--- config.mk ---
export PLATFORM = ihp-sg13g2
export DESIGN_NAME = lvt_table
export DESIGN_NICKNAME = d
export VERILOG_FILES = /design/src/rtl/lvt_table_pkg.sv /design/src/rtl/lvt_sat_counter.sv /design/src/rtl/lvt_table.sv
export SDC_FILE = /design/constraint.sdc
export NUM_CORES = 1
export LEC_CHECK = 0
export BUFFER_PORTS_ARGS = -buffer_cell sg13g2_buf_2
export CAP_MARGIN = 10
export CORE_AREA = 25 25 103 106
export CTS_CLUSTER_SIZE = 7
export DETAILED_ROUTE_END_ITERATION = 16
export DIE_AREA = 0 0 128 131
export GPL_TIMING_DRIVEN = 0
export PLACE_DENSITY = 0.76
export SETUP_SLACK_MARGIN = 0.5
export SYNTH_ARGS = -nofsm -noshare
export SYNTH_HDL_FRONTEND = slang
export SYNTH_SLANG_ARGS = --single-unit
--- constraint.sdc ---
create_clock -name clk_i -period 1 [get_ports clk_i]
set_input_delay 0.25 -clock clk_i [delete_from_list [all_inputs] [get_ports clk_i]]
set_output_delay 0.25 -clock clk_i [all_outputs]
set_load 0.01 [all_outputs]
--- src/rtl/lvt_table_pkg.sv ---
// Shared types for the two-write-port LVT register file: bank selector encoding
// and default geometry used by the table, bank RAMs and word multiplexers.
package lvt_table_pkg;

  localparam int LVT_ENTRY_W   = 1;
  localparam int ADDR_WIDTH_DEF = 4;
  localparam int DEPTH_DEF      = 16;
  localparam int CNT_WIDTH_DEF  = 8;

  // Which write bank last wrote a register; drives the 2:1 word mux select.
  typedef enum logic [LVT_ENTRY_W-1:0] {
    BANK_0 = 1'b0,
    BANK_1 = 1'b1
  } lvt_entry_t;

endpackage

--- src/rtl/lvt_sat_counter.sv ---
// Parameterised up-counter that stops at its all-ones value instead of wrapping.
module lvt_sat_counter #(
  parameter int WIDTH = 8
) (
  input  logic             clk_i,
  input  logic             rst_ni,
  input  logic             inc_i,
  output logic [WIDTH-1:0] count_o
);

  localparam logic [WIDTH-1:0] MAX_VAL = '1;

  always_ff @(posedge clk_i) begin
    if (!rst_ni) begin
      count_o <= '0;
    end else if (inc_i && (count_o != MAX_VAL)) begin
      count_o <= count_o + WIDTH'(1);
    end
  end

endmodule

--- src/rtl/lvt_table.sv ---
// Live value table: per-address record of the last writing bank, read out with
// the same one-cycle, read-first timing as the bank RAMs.
//
// Interface timing: there is no valid/ready handshake. Every input is sampled on
// every rising clk_i edge; writes are qualified only by we0_i/we1_i, reads are
// unconditional, and the block never stalls.
module lvt_table
  import lvt_table_pkg::*;
#(
  parameter int ADDR_WIDTH = ADDR_WIDTH_DEF,
  parameter int DEPTH      = DEPTH_DEF,
  parameter int CNT_WIDTH  = CNT_WIDTH_DEF
) (
  input  logic                  clk_i,
  input  logic                  rst_ni,
  input  logic                  we0_i,
  input  logic [ADDR_WIDTH-1:0] waddr0_i,
  input  logic                  we1_i,
  input  logic [ADDR_WIDTH-1:0] waddr1_i,
  input  logic [ADDR_WIDTH-1:0] raddr0_i,
  input  logic [ADDR_WIDTH-1:0] raddr1_i,
  output lvt_entry_t            sel0_o,
  output lvt_entry_t            sel1_o,
  output logic                  conflict_o,
  output logic [CNT_WIDTH-1:0]  conflict_cnt_o
);

  lvt_entry_t table_q [DEPTH];
  logic       conflict_d;

  assign conflict_d = we0_i && we1_i && (waddr0_i == waddr1_i);

  // Port 1 is written after port 0 so it wins a same-address collision.
  always_ff @(posedge clk_i) begin
    if (!rst_ni) begin
      for (int i = 0; i < DEPTH; i++) begin
        table_q[i] <= BANK_0;
      end
    end else begin
      if (we0_i) table_q[waddr0_i] <= BANK_0;
      if (we1_i) table_q[waddr1_i] <= BANK_1;
    end
  end

  // Reads sample the pre-write table contents, giving read-first behaviour.
  always_ff @(posedge clk_i) begin
    if (!rst_ni) begin
      sel0_o     <= BANK_0;
      sel1_o     <= BANK_0;
      conflict_o <= 1'b0;
    end else begin
      sel0_o     <= table_q[raddr0_i];
      sel1_o     <= table_q[raddr1_i];
      conflict_o <= conflict_d;
    end
  end

  lvt_sat_counter #(
    .WIDTH (CNT_WIDTH)
  ) u_conflict_cnt (
    .clk_i   (clk_i),
    .rst_ni  (rst_ni),
    .inc_i   (conflict_d),
    .count_o (conflict_cnt_o)
  );

endmodule

**Yosys cells after proc, flatten, opt, wreduce, memory -nomap -nowiden**

Memory sizes are Yosys's and may differ from the RTL's. A register that Yosys moved wholly into a read port is not among the register bits.
Index checks and enable logic that the tools add are counted.

- Flip-flop bits (word level): 9
- Memory bits (writable): 16
- Bits of input ports: 20
- Output and inout bits: 11
- Memories: 1

- Add/subtract/negate cells: 1
- Equality and inequality tests: 2
- Mux-type cells: 13
- Reductions and logical operators: 7

Memory list:

| memory | words | bits a word | rd ports | clocked after memory_dff | write ports | RTL line | RTL |
|---|---|---|---|---|---|---|---|
| table_q | 16 | 1 | 2 | 2 | 16 | lvt_table.sv:28 | `lvt_entry_t table_q [DEPTH];` |

Operators with widths:

| cell | number |
|---|---|
| 1-bit two-way mux | 11 |
| 8-bit by 1-bit adder with 8-bit output, second input constant | 1 |
| 4-bit two-way mux | 2 |
| 8-bit inequality test, second input constant | 1 |
| 4-bit == test | 1 |
| 1-bit logical AND | 3 |
| 1-bit zero test | 2 |
| 1-bit OR reduction | 2 |

**Longest topological paths before layout**

Gate-level depths: netlist of run 1.

- Word-level depth: 5
- Mapped depth: 5
- Mapped depth without buffers: 4

**By module**

A second synthesis of run 1 with hierarchy kept.

- Cell total of the unflattened synthesis: 186
- Area total of the unflattened synthesis: 3,070.0 µm²

By module, submodules not included:

| module | instances | cells each | area an instance (µm²) |
|---|---|---|---|
| lvt_table | 1 | 142 | 2,300.7 |
| lvt_sat_counter | 1 | 44 | 769.3 |

**Worst setup path after synthesis of run 1**

No wires, ideal clock.

- Kind: input -> register
- Start: input raddr0_i[2]
- End: register sel0_o, read port of table_q
- Arrival: 0.922 ns
- Required time: 0.883 ns
- Slack: -0.039 ns
- Stages on the path: 4
- Path buffers: 1
- Cell sequence: buf_1 > mux4_1 > mux4_1 > and2_1

RTL lines:

| element | RTL line | RTL |
|---|---|---|
| start, declared | lvt_table.sv:20 | `input logic [ADDR_WIDTH-1:0] raddr0_i,` |
| end, declared | lvt_table.sv:22 | `output lvt_entry_t sel0_o,` |

**Final worst setup path of run 1**

- Start: register u_conflict_cnt.count_o[2]
- End: register u_conflict_cnt.count_o[4]

- Word-level cells in the longest chain between the ends: 2
- Elaborated cells on any way between the ends: 3
- Classes of those cells: add/sub: 1; eq/ne: 1; reduce/logical: 1

RTL lines:

| element | RTL line | RTL |
|---|---|---|
| start, declared | lvt_sat_counter.sv:8 | `output logic [WIDTH-1:0] count_o` |
| start signal, assigned | lvt_sat_counter.sv:17 | `count_o <= count_o + WIDTH'(1);` |
| branches (longest 2 deep; another with 8-bit by 1-bit adder with 8-bit output) | - |  |

Parallel ways; which one is timed is not known.
A chain may end at the register's enable or synchronous reset.

==> impl_summary.md, run 1 <==
Logic synthesis
By area, the combinational part of the netlist is dominated by simple AND/OR/NAND/NOR gates. The synthesized netlist devotes 1.45% of its cell area to XOR and XNOR gates. The mux share of post-synthesis cell area is 16.3%.

After synthesis, the mean cell area works out to 17.2 um2. Synthesis inferred 27 register bits. The count of unique library cells instantiated by Yosys is 23. For this run, the register share of the synthesized area comes to 44.1%. Summing the areas of all compound-gate instances in the mapped netlist gives 12.5% of the synthesized area. Summing the areas of all and, or, nand and nor instances in the mapped netlist gives between 20% and 30% of the synthesized area. The cell area that synthesis handed to floorplanning was 0.00300 mm2. For this run, the number of Yosys warnings is 1. Counting every instance in the synthesized netlist gives 174.

Worst setup path
The buffering stage count on the worst path with inverters included is 1. The critical path endpoint category is a register. The setup path with the least slack is of type register to register. The worst register-to-register path ends at u_conflict_cnt.count_o[4]. STA classifies the critical path startpoint as a register. The number of cells on the worst reg-to-reg path is 5.

The data required time at the worst endpoint is about 1.1 ns. The largest stage delay on the critical path is 0.21 ns. The cell with the largest stage delay on the worst path is sg13g2_dfrbpq_2. The reg-to-reg setup timing slack is -0.0009 ns. The maximum fanout count along the critical path is 4. STA puts the critical path data arrival time at between 1 and 1.5 ns. The critical path goes through and4_1 -> buf_1 -> o21ai_1 -> nor3_1 -> mux2_1. The startpoint of the lowest-slack register-to-register path is u_conflict_cnt.count_o[2].

Among cell families on the critical path, the largest total delay comes from simple AND/OR/NAND/NOR gates.

Clock network
The H-tree depth is 2. The worst-case clock buffer depth is 2. The clock slew seen by the registers of the worst setup and hold paths is 0.06 ns. The TritonCTS sink count is 27. For the worst-skew pair, the clock arrives at the later sink with an insertion delay of 0.20 ns. The clock tree from TritonCTS is built. The number of buffers created by CTS is 5.

The quantity of hold-fixing buffers added after cts is 0. The tree is rooted in a sg13g2_buf_4.

Detailed routing
The routed wire length is 8290 um. The number of nets with antenna violations after routing is 0. The total DRC errors in the routed layout is 0. The wire length per cell after detailed routing is 30.6 um. The total Metal3 wirelength after detailed routing is 2900 um. The via count of the routed design is 1765. The sum of Metal4 wire segment lengths after detailed routing is 964 um. The first-pass detailed-route iteration total is 4.

The violation count after the first detailed-route iteration is 137. The routed length on Metal2 is 4430 um. The mean number of vias per cell is 6.51.

Power
The internal power summed over all cells is 0.00184 W. The total chip power is 0.00222 W. The clock power share is 19.2%. The static leakage is 148 nW.

The register share of total power is between 60% and 70%. The combinational power share is between 10% and 20%. Power spread over the standard cell area amounts to 497 mW/mm2.

For this design the total switching power over the nets is 0.000378 W. The peak supply drop is around 4300 uV. The switching part of the total is between 10% and 20%.

Worst hold path
The endpoint of the worst hold path is table_q[15]. The worst hold path begins at waddr1_i[2]. The class of the worst hold path is input pin to register. The cell depth of the worst min-delay path is 3.

Global routing
The final global-route overflow total is 0. The pin count of the biggest net entering global routing is 9. The number of global-route vias before repair is 1567.

Across every metal layer, demand over resource in global routing totals under 10%. The number of antenna violations at the first check in global routing is 0. The first global-routing pass estimated 10700 um of wire.

STA
The max-slew violation count was 0. At the pin with the least slew margin, the transition time is between 0.2 and 0.25 ns. The share of the clock period used by the worst path after layout is 100%.

The tightest slew margin relative to the limit is 91.4%. The final hold violation count was 0. The number of max-fanout violations in the final report is 0.

The final worst-path setup slack is -0.000911 ns. Setup violations remaining at the end of the flow were counted as 1. The highest attainable clock frequency is 999 MHz. The setup clock skew after layout is 0.0100 ns. For the finished layout, the period the worst path requires is between 1 and 1.5 ns. Across all hold checks on the routed design, the worst slack comes to 0.292 ns.

Setup repair after global routing could not meet its margin everywhere.

Final layout
The most frequent standard cell in the layout excluding fill and tap cells is sg13g2_tiehi. The final cell area excluding filler cells is 0.00447 mm2. The number of antenna diodes in the final layout is 0. Leaving out fill and tap cells, the most frequent cells in the layout are sg13g2_tiehi (27), sg13g2_buf_1 (25), sg13g2_dfrbpq_2 (23). The layout-stage area growth over the synthesis result is 49.0%. Of the cells placed in the final design, the portion with a size suffix greater than 1 is between 30% and 40%. The number of nets in the layout is 292.

Floorplanning
The standard cell core area is 0.00613 mm2. The die height is 131 um. The initialized floorplan defines 21 standard-cell rows. The overall die area is 0.0168 mm2. The count of inserted tapcells is 0. The die width is 128 um.

Once the floorplan was initialized, standard cells occupied between 40% and 50% of the core. 31 I/O pins were placed.

Job
The max capacitance violation total is 0.

Placement
After legalization and detailed placement, the total HPWL measured between 4000 and 5000 um. The post-place instance area is 0.00360 mm2. The placer's final routability congestion estimate is 0.489.

The count of buffers added on input and output ports is 27.

Outcome
The final reports fail on setup timing. The flow ran to the end, but the final reports show violations.
stage by stage:
stage,util (%),std cells,setup slack (ns),TNS (ns)
after floorplan,-,200,-0.0126,-0.0160
after global placement,58.1,227,-0.230,-1.34
after detailed placement,58.6,231,-0.230,-2.99
after CTS,69.0,257,0.0854,0
after global routing,72.8,271,-0.0767,-0.209
final,72.8,271,-0.000911,-0.000911
worst reg2reg max path, stage by stage (launching register included):
cell and delay [ns]:
sg13g2_dfrbpq_2 0.21, sg13g2_and4_1 0.19, sg13g2_buf_1 0.09, sg13g2_o21ai_1 0.08, sg13g2_nor3_1 0.14, sg13g2_mux2_1 0.19
cell usage after synthesis (all sizes together):
| master | number | area, um2 |
|---|---|---|
| a21o | 14 | 178 |
| a21oi | 15 | 136 |
| a221oi | 1 | 14.5 |
| and2 | 9 | 81.6 |
| and3 | 1 | 12.7 |
| and4 | 3 | 43.5 |
| buf | 5 | 38.1 |
| dfrbpq | 27 | 1320 |
| inv | 10 | 54.4 |
| mux2 | 6 | 109 |
| mux4 | 10 | 381 |
| nand2 | 23 | 167 |
| nand3 | 12 | 109 |
| nor2 | 11 | 79.8 |
| nor2b | 4 | 36.3 |
| nor3 | 7 | 63.5 |
| nor4 | 3 | 32.7 |
| o21ai | 5 | 45.4 |
| or2 | 3 | 27.2 |
| or4 | 1 | 16.3 |
| tiehi | 1 | 7.26 |
| xnor2 | 3 | 43.5 |
repair_timing:
action	CTS	global route
setup endpoints to repair	38	38
resized for setup	59	21
pin swaps	22	18
hold endpoints to repair	0	0
setup buffers	20	14
sequential cells by signal (all words and copies together) (netlist names):
| register | cells |
|---|---|
| table_q | 16 |
| u_conflict_cnt.count_o | 8 |
| conflict_o | 1 |
| sel0_o | 1 |
| sel1_o | 1 |
worst max-delay path by stage:
stage,startpoint,endpoint,cells past startpoint
global route,u_conflict_cnt.count_o[2],u_conflict_cnt.count_o[4],5
global placement,waddr1_i[2],u_conflict_cnt.count_o[4],5
detailed placement,waddr1_i[2],u_conflict_cnt.count_o[4],5
CTS,u_conflict_cnt.count_o[0],u_conflict_cnt.count_o[0],6
floorplan,waddr1_i[2],u_conflict_cnt.count_o[4],4
finish,u_conflict_cnt.count_o[2],u_conflict_cnt.count_o[4],5
power groups by stage:
stage	Clock, W	Combinational (W)	Sequential [W]
after floorplan	0	0.000138	0.00150
after global placement	0	0.000197	0.00150
after detailed placement	0	0.000202	0.00150
after CTS	0.000423	0.000266	0.00149
after global routing	0.000476	0.000322	0.00149
final	0.000427	0.000305	0.00149
layer usage:
metal   GRT usage (%)  share of wire [%]  up-vias
Metal3           7.53                 35      147
Metal4          0.435                 12        0
Metal5              0                  0        -
Metal2           16.1                 53      795
Metal1              -                  -      823
layout make-up:
cell class / instances / area, um2
buffer: 5 / 123
clock buffer: 5 / 72.6
clock inverter: 1 / 5.44
fill: 244 / 1670
inverter: 10 / 54.4
multi-input combinational: 131 / 1710
sequential: 27 / 1360
tie: 27 / 196
timing repair buffer: 65 / 947
cells by family after synthesis:
| logic type | count (synthesis) |
|---|---|
| simple gates | 77 |
| compound gates | 35 |
| flops | 27 |
| mux | 16 |
| buf+inv | 15 |
| xor+xnor | 3 |
| other cells | 1 |
Note: power is estimated with default switching activity, not from simulation.
==> inputs of run 2 (changes only) <==
--- a/config.mk
+++ b/config.mk
@@ -12,8 +12,9 @@
 export DETAILED_ROUTE_END_ITERATION = 16
 export DIE_AREA = 0 0 128 131
 export GPL_TIMING_DRIVEN = 0
-export PLACE_DENSITY = 0.76
+export PLACE_DENSITY = 0.88
 export SETUP_SLACK_MARGIN = 0.5
+export SKIP_LAST_GASP = 1
 export SYNTH_ARGS = -nofsm -noshare
 export SYNTH_HDL_FRONTEND = slang
 export SYNTH_SLANG_ARGS = --single-unit
==> impl_summary.md, run 2 (synthesized netlist as in run 1, its figures left out) <==
Outcome
The run finished, with violations left. The checks that failed: setup timing.

Worst setup path
The critical path endpoint category is a register. The critical path launch point type is a register. The maximum fanout count along the critical path was 4 (unchanged). The reg-to-reg setup timing slack is -0.004 ns (about the same). The startpoint-to-endpoint class of the critical path is register to register.

The data required time at the worst endpoint was 1.09 ns (about the same). The number of cells on the worst reg-to-reg path came to 5 (unchanged). The worst endpoint data arrival time is 1.09 ns (about the same).

Global routing
The total routing resource utilization after global routing came to 6.03% (+0.25 points). The number of antenna violations at the first check in global routing is 0 (unchanged). The wire length of the first global-routing pass was 11100 um (+3.8%).

The pin count of the biggest net entering global routing is 9 (unchanged). The final global-route overflow total was 0 (unchanged). The number of global-route vias before repair is 1561 (-0.38%).

STA
Setup repair after global routing could not meet its margin everywhere. The setup clock skew after layout is 0.0118 ns (+0.00184 ns). The final hold violation count is 0 (unchanged). The final period demand of the worst path is 1.00 ns (+0.00339 ns).

The final hold slack is 0.287 ns (-0.00493 ns). The highest attainable clock frequency is 996 MHz (-0.34%). The setup violation total in the final timing report is 2 (+1). The share of the clock period used by the worst path after layout came to 100% (+0.34 points). The number of max-fanout violations in the final report was 0 (unchanged). The final worst-path setup slack is -0.00430 ns (-0.00339 ns). The transition at the pin with the smallest max-transition slack is 0.214 ns (-0.00306 ns). The tightest slew margin relative to the limit is 91.5% (+0.12 points).

The max-slew violation count came to 0 (unchanged).

Clock network
The worst-case clock buffer depth is 2 (unchanged). The clock slew seen by the registers of the worst setup and hold paths came to 0.06 ns (about the same). The TritonCTS sink count is 27 (unchanged). The number of buffers created by CTS is 5 (unchanged).

The quantity of hold-fixing buffers added after cts came to 0 (unchanged). The H-tree depth is 2 (unchanged). The insertion delay of the later-clocked pin in the worst-skew pair is 0.20 ns (about the same). In this run the clock root is driven by a sg13g2_buf_4. The clock tree from TritonCTS is built.

Final layout
The largest registers in the layout are table_q x16, u_conflict_cnt.count_o x8. The library cells used most frequently in the layout, excluding fill and tap cells, are sg13g2_buf_2 (28), sg13g2_tiehi (27), sg13g2_buf_1 (18). The number of antenna cells inserted was 0 (unchanged). Counting flops per register, the top entry is table_q. The layout-stage area growth over the synthesis result is 49.1% (about the same). The flip-flop count of the largest register, all copies and words added is 16 (unchanged). The ratio of cells with drive above 1 in the final layout is 35.1% (-0.72 points). The number of nets in the layout is 289 (-1.0%). The library cell used most frequently in the layout, excluding fill and tap cells, is sg13g2_buf_2.

Floorplanning
The standard cell core area is 0.00613 mm2 (unchanged). The die height is 131 um (unchanged). The initial core utilization is 48.9% (unchanged). The die width is 128 um (unchanged). The count of inserted tapcells is 0 (unchanged). The count of boundary I/O pins is 31 (unchanged).

The cell row count is 21 (unchanged). The overall die area is 0.0168 mm2 (unchanged).

Detailed routing
The first-pass detailed-route iteration total is 4 (unchanged). The via count of the routed design was 1749 (-0.91%). The wire length per cell after detailed routing is 31.2 um (+1.9%).

The routed wire length is 8350 um (+0.74%). The number of nets with antenna violations after routing is 0 (unchanged). The violation count after the first detailed-route iteration came to 176 (+28%). The total DRC errors in the routed layout is 0 (unchanged). The mean number of vias per cell is 6.53 (+0.20%).

Worst hold path
The class of the worst hold path is input pin to register. The cell depth of the worst min-delay path was 3 (unchanged).

Placement
The sum of net half-perimeters after detailed placement is 4890 um (+3.1%). The placer's final routability congestion estimate is 0.505 (+3.3%). The setup slack at placement was -0.273 ns (-0.0432 ns). The count of buffers from port buffering is 27 (unchanged).

Job
The max capacitance violation total is 0 (unchanged).

Power
The power density relative to cell area is 499 mW/mm2 (+0.32%). The static leakage is 149 nW (+0.96%). The peak supply drop is 2610 uV (-39%).
-- run 2: final cells by class --
cell class                 instances  area [um2]
buffer                             5         138
clock buffer                       5        72.6
clock inverter                     1        5.44
fill                             230        1660
inverter                          10        54.4
multi-input combinational        131        1730
sequential                        27        1340
tie                               27         196
timing repair buffer              62         933
-- run 2: through the flow --
| stage | total power (W) | cells | cell area, um2 | setup TNS, ns | utilization, % |
|---|---|---|---|---|---|
| floorplan | 0.00164 | 200 | 3320 | -0.0160 | - |
| global placement | 0.00170 | 227 | 3570 | -1.35 | 58.1 |
| detailed placement | 0.00171 | 231 | 3600 | -3.76 | 58.6 |
| CTS | 0.00220 | 261 | 4310 | 0 | 70.2 |
| global route | 0.00230 | 268 | 4470 | -0.115 | 72.9 |
| finish | 0.00223 | 268 | 4470 | -0.00455 | 72.9 |
-- run 2: worst paths after layout --
path / end / startpoint
max: u_conflict_cnt.count_o[1] / u_conflict_cnt.count_o[1]
min: table_q[15] / waddr1_i[3]
max reg2reg: u_conflict_cnt.count_o[1] / u_conflict_cnt.count_o[1]
min reg2reg: table_q[3] / table_q[3]
-- run 2: worst max-delay path, stage by stage, from the launching register on --
cell,delay [ns]
sg13g2_dfrbpq_2,0.22
sg13g2_and4_1,0.12
sg13g2_a221oi_1,0.16
sg13g2_buf_2,0.13
sg13g2_nand3_1,0.11
sg13g2_mux2_1,0.16
-- run 2: routing by layer --
metal | vias to the layer above | wire length, um | GRT usage [%]
Metal5 | - | 0 | 0
Metal4 | 0 | 838 | 0.136
Metal3 | 129 | 3110 | 7.90
Metal2 | 806 | 4400 | 17.1
Metal1 | 814 | - | -
-- run 2: power by group --
part	switching [W]	internal, W	total (W)
Combinational	0.000137	0.000192	0.000329
Sequential	0.00000883	0.00148	0.00149
Clock	0.000227	0.000188	0.000415
Total	0.000372	0.00186	0.00223
-- run 2: timing repair --
item                                    CTS  global route
cloned                                    0             0
gates resized for setup                  65            17
pin swaps                                22            20
endpoints found under the setup margin   38            38
setup buffers                            24             7
==> inputs of run 3 (changes only) <==
--- a/config.mk
+++ b/config.mk
@@ -5,14 +5,15 @@
 export SDC_FILE = /design/constraint.sdc
 export NUM_CORES = 1
 export LEC_CHECK = 0
+export ABC_AREA = 1
 export BUFFER_PORTS_ARGS = -buffer_cell sg13g2_buf_2
 export CAP_MARGIN = 10
-export CORE_AREA = 25 25 103 106
+export CORE_AREA = 25 25 98 116
 export CTS_CLUSTER_SIZE = 7
 export DETAILED_ROUTE_END_ITERATION = 16
-export DIE_AREA = 0 0 128 131
+export DIE_AREA = 0 0 123 141
 export GPL_TIMING_DRIVEN = 0
-export PLACE_DENSITY = 0.88
+export PLACE_DENSITY = 0.87
 export SETUP_SLACK_MARGIN = 0.5
 export SKIP_LAST_GASP = 1
 export SYNTH_ARGS = -nofsm -noshare
==> constraint.sdc (replaced) <==
create_clock -name clk_i -period 1 [get_ports clk_i]
set_input_delay 0.15 -clock clk_i [delete_from_list [all_inputs] [get_ports clk_i]]
set_output_delay 0.15 -clock clk_i [all_outputs]
set_load 0.01 [all_outputs]
==> impl_summary.md, run 3 <==
Outcome
The flow ran to the end, but the final reports show violations. The final reports fail on setup timing.

Final layout
Leaving out fill and tap cells, the most frequent cell in the layout is sg13g2_nand3_1. The number of antenna cells inserted is 0 (unchanged). More flip-flops sit in one register than any other, and that register is table_q. The ratio of cells with drive above 1 in the final layout is 30.5% (-4.6 points). The flip-flop count of the largest register, all copies and words added came to 16 (unchanged). The largest registers in the layout are table_q x16, u_conflict_cnt.count_o x8. In the layout the commonest cells are sg13g2_nand3_1 (53), sg13g2_nand2_1 (38), sg13g2_tiehi (27).

The final standard cell count with taps included and fillers excluded is 325 (+21%). The core utilization of the finished layout is 69.2% (-3.6 points). The number of nets in the layout was 344 (+19%). The layout-stage area growth over the synthesis result is 38.5%.

Global routing
The number of global-route vias before repair was 1743 (+12%). The total routing resource utilization after global routing was 5.59% (-0.44 points). The global routing usage on Metal2 is 14.7% (-2.4 points). The final global-route overflow total is 0 (unchanged).

The routing usage on Metal3 is 8.45% (+0.56 points). Metal2 is the most crowded layer. The pin count of the biggest net entering global routing is 9 (unchanged). The number of antenna violations at the first check in global routing is 0 (unchanged). The global routing usage on Metal4 is 0.0537% (-0.082 points).

The wire length of the first global-routing pass was 11000 um (-0.97%).

STA
Setup repair after global routing could not meet its margin everywhere. The tightest slew margin relative to the limit was 93.6% (+2.1 points). The transition at the pin with the smallest max-transition slack is 0.160 ns (-0.0534 ns). The final hold slack was 0.121 ns (-0.166 ns). The share of the clock period used by the worst path after layout is 100% (-0.17 points). The max-slew violation count is 0 (unchanged).

The setup clock skew after layout is 0.0106 ns (-0.00122 ns). The final hold violation count is 0 (unchanged). The final period demand of the worst path came to 1.00 ns (-0.00171 ns).

The highest attainable clock frequency came to 997 MHz (+0.17%). The final worst-path setup slack came to -0.00260 ns (+0.00171 ns). The setup violation total in the final timing report is 1 (-1).

The number of max-fanout violations in the final report is 0 (unchanged).

Worst hold path
The class of the worst hold path is input pin to register.

Floorplanning
The die height is 141 um (+7.6%). The count of inserted tapcells was 0 (unchanged). The standard cell core area is 0.00630 mm2 (+2.7%). The die width is 123 um (-3.9%). The overall die area is 0.0173 mm2 (+3.4%). The count of boundary I/O pins is 31 (unchanged).

The cell row count was 23 (+9.5%). The initial core utilization is 50.0% (+1.1 points).

Clock network
The worst-case clock buffer depth is 2 (unchanged). The quantity of hold-fixing buffers added after cts came to 0 (unchanged). The root cell of the clock tree is sg13g2_buf_4. The insertion delay of the later-clocked pin in the worst-skew pair is 0.20 ns (about the same).

The number of buffers created by CTS is 5 (unchanged). The H-tree depth is 2 (unchanged). TritonCTS built the clock tree. The clock slew seen by the registers of the worst setup and hold paths is 0.06 ns (about the same). The TritonCTS sink count came to 27 (unchanged).

Detailed routing
The routed length on Metal2 is 3850 um (-13%). The total DRC errors in the routed layout was 0 (unchanged). The via count of the routed design is 1979 (+13%). The routed wire length came to 8020 um (-3.9%). The total Metal3 wirelength after detailed routing is 3250 um (+4.6%). The number of nets with antenna violations after routing was 0 (unchanged). The mean number of vias per cell is 6.09 (-6.7%). The sum of Metal4 wire segment lengths after detailed routing is 901 um (+7.5%). The wire length per cell after detailed routing was 24.7 um (-21%). The first-pass detailed-route iteration total came to 4 (unchanged).

The violation count after the first detailed-route iteration is 255 (+45%).

Logic synthesis
The average size of a mapped cell is 13.4 um2 (-23%). The number of instances in the synthesized netlist is 236 (+36%). The most frequent cell after synthesis is sg13g2_nand3_1. The count of unique library cells instantiated by Yosys is 21 (-8.7%).

The sequential element share of the synthesized area is 42.0% (-2.1 points). Of all cell types, the one taking the most synthesized area is sg13g2_dfrbpq_1. The share of the synthesized area in the top cell type was 42.0% (-2.1 points). Counting instances in the post-synthesis netlist gives the leading cell types as sg13g2_nand3_1 (53), sg13g2_nand2_1 (48), sg13g2_dfrbpq_1 (27).

The post-synthesis instance area is 0.00315 mm2 (+5.1%). The flip-flop and latch count after synthesis is 27 (unchanged). The most used flip-flop cell after synthesis is sg13g2_dfrbpq_1.

In the post-synthesis netlist, the biggest area contributors are sg13g2_dfrbpq_1 (42%), sg13g2_nand3_1 (15%), sg13g2_nand2_1 (11%). The total of warnings raised by yosys came to 1 (unchanged).

Placement
The placer's final routability congestion estimate is 0.509 (+0.73%). The setup slack at placement is -0.207 ns (+0.0660 ns). The count of buffers from port buffering came to 26 (-3.7%). The sum of net half-perimeters after detailed placement is 5300 um (+8.3%). The instance count after placement with tap cells included is 295 (+28%).

Worst setup path
STA classifies the critical path endpoint as a register. Counting stages on the worst path, the most repeated cell is sg13g2_nand2_2. The cell with the largest stage delay on the worst path is sg13g2_dfrbpq_2.

The worst endpoint data arrival time was 1.08 ns (about the same). The worst setup path is of the register to register kind. The data required time at the worst endpoint was 1.07 ns (-0.02 ns). STA classifies the critical path startpoint as a register.

The maximum fanout count along the critical path came to 6 (+2). Traced cell by cell, the critical path runs through nand3_1 -> nor2b_2 -> nand4_1 -> buf_2 -> nand2_2 -> nand2_2 -> a21oi_2. The reg-to-reg setup timing slack came to -0.003 ns (about the same). The largest stage delay on the critical path came to 0.20 ns (-0.02 ns).

Power
The internal power summed over all cells is 0.00182 W (-1.8%). The clock power share is 20.5% (+1.9 points). The peak supply drop was 11600 uV (+350%). The combinational power share is 12.5% (-2.2 points). The power density relative to cell area is 511 mW/mm2 (+2.4%). The total chip power is 0.00223 W (about the same). The net load switching power is 0.000404 W (+8.4%). The static leakage was 161 nW (+7.8%).

The register share of total power is 67.0% (+0.3 points). The switching part of the total is 18.1% (+1.4 points).

Job
The max capacitance violation total came to 0 (unchanged).
run 3: what timing repair did:
action	in CTS	in global routing
endpoints found under the setup margin	38	38
gates cloned	0	0
setup buffers	17	5
pin swaps	16	9
resized for setup	43	17
run 3: layout make-up:
type / count / area [um2]
fillers: 271 / 1940
multi-input cells: 174 / 1630
flip-flops and latches: 27 / 1350
repair buffers: 55 / 664
plain buffers: 9 / 252
tie cells: 27 / 196
inverters: 25 / 174
clock buffers: 7 / 87.1
clock inverters: 1 / 5.44
run 3: routing by layer:
metal	vias to the layer above	share of wire [%]
Metal3	137	41
Metal5	-	0.21
Metal4	2	11
Metal1	970	-
Metal2	870	48
run 3: worst paths after layout:
check,startpoint,to,cells past startpoint
max reg2reg,u_conflict_cnt.count_o[0],u_conflict_cnt.count_o[3],7
min,rst_ni,table_q[15],3
min reg2reg,u_conflict_cnt.count_o[7],u_conflict_cnt.count_o[6],2
max,u_conflict_cnt.count_o[0],u_conflict_cnt.count_o[3],7
run 3: stage by stage:
step / setup TNS, ns / cell area, um2
6_report: -0.00260 / 4360
5_1_grt: -0.329 / 4360
4_1_cts: 0 / 4220
3_5_place_dp: -1.33 / 3810
3_3_place_gp: -0.0138 / 3760
2_1_floorplan: 0 / 3530
run 3: cell families (layout without fill, tap and decap cells):
kind of cell | after synthesis | count (layout) | synth area share, %
buf+inv | 34 | 97 | 8.75
simple gates | 133 | 133 | 36.2
flops | 27 | 27 | 42.0
xor+xnor | 6 | 6 | 2.76
compound gates | 35 | 35 | 10.1
other cells | 1 | 27 | 0.230
run 3: power by group through the flow:
stage	combinational (W)	sequential, W	clock (W)
final	0.000279	0.00149	0.000457
after global routing	0.000301	0.00149	0.000512
after CTS	0.000257	0.00149	0.000461
after detailed placement	0.000224	0.00151	0
after global placement	0.000212	0.00151	0
after floorplan	0.000151	0.00151	0
run 3: critical path: cells and delay by family, from the launching register on:
kind | cells | cell delay, ns
and+or+nand+nor | 5 | 0.45
DFF | 1 | 0.20
buffers and inverters | 1 | 0.14
AOI/OAI and AO/OA | 1 | 0.08
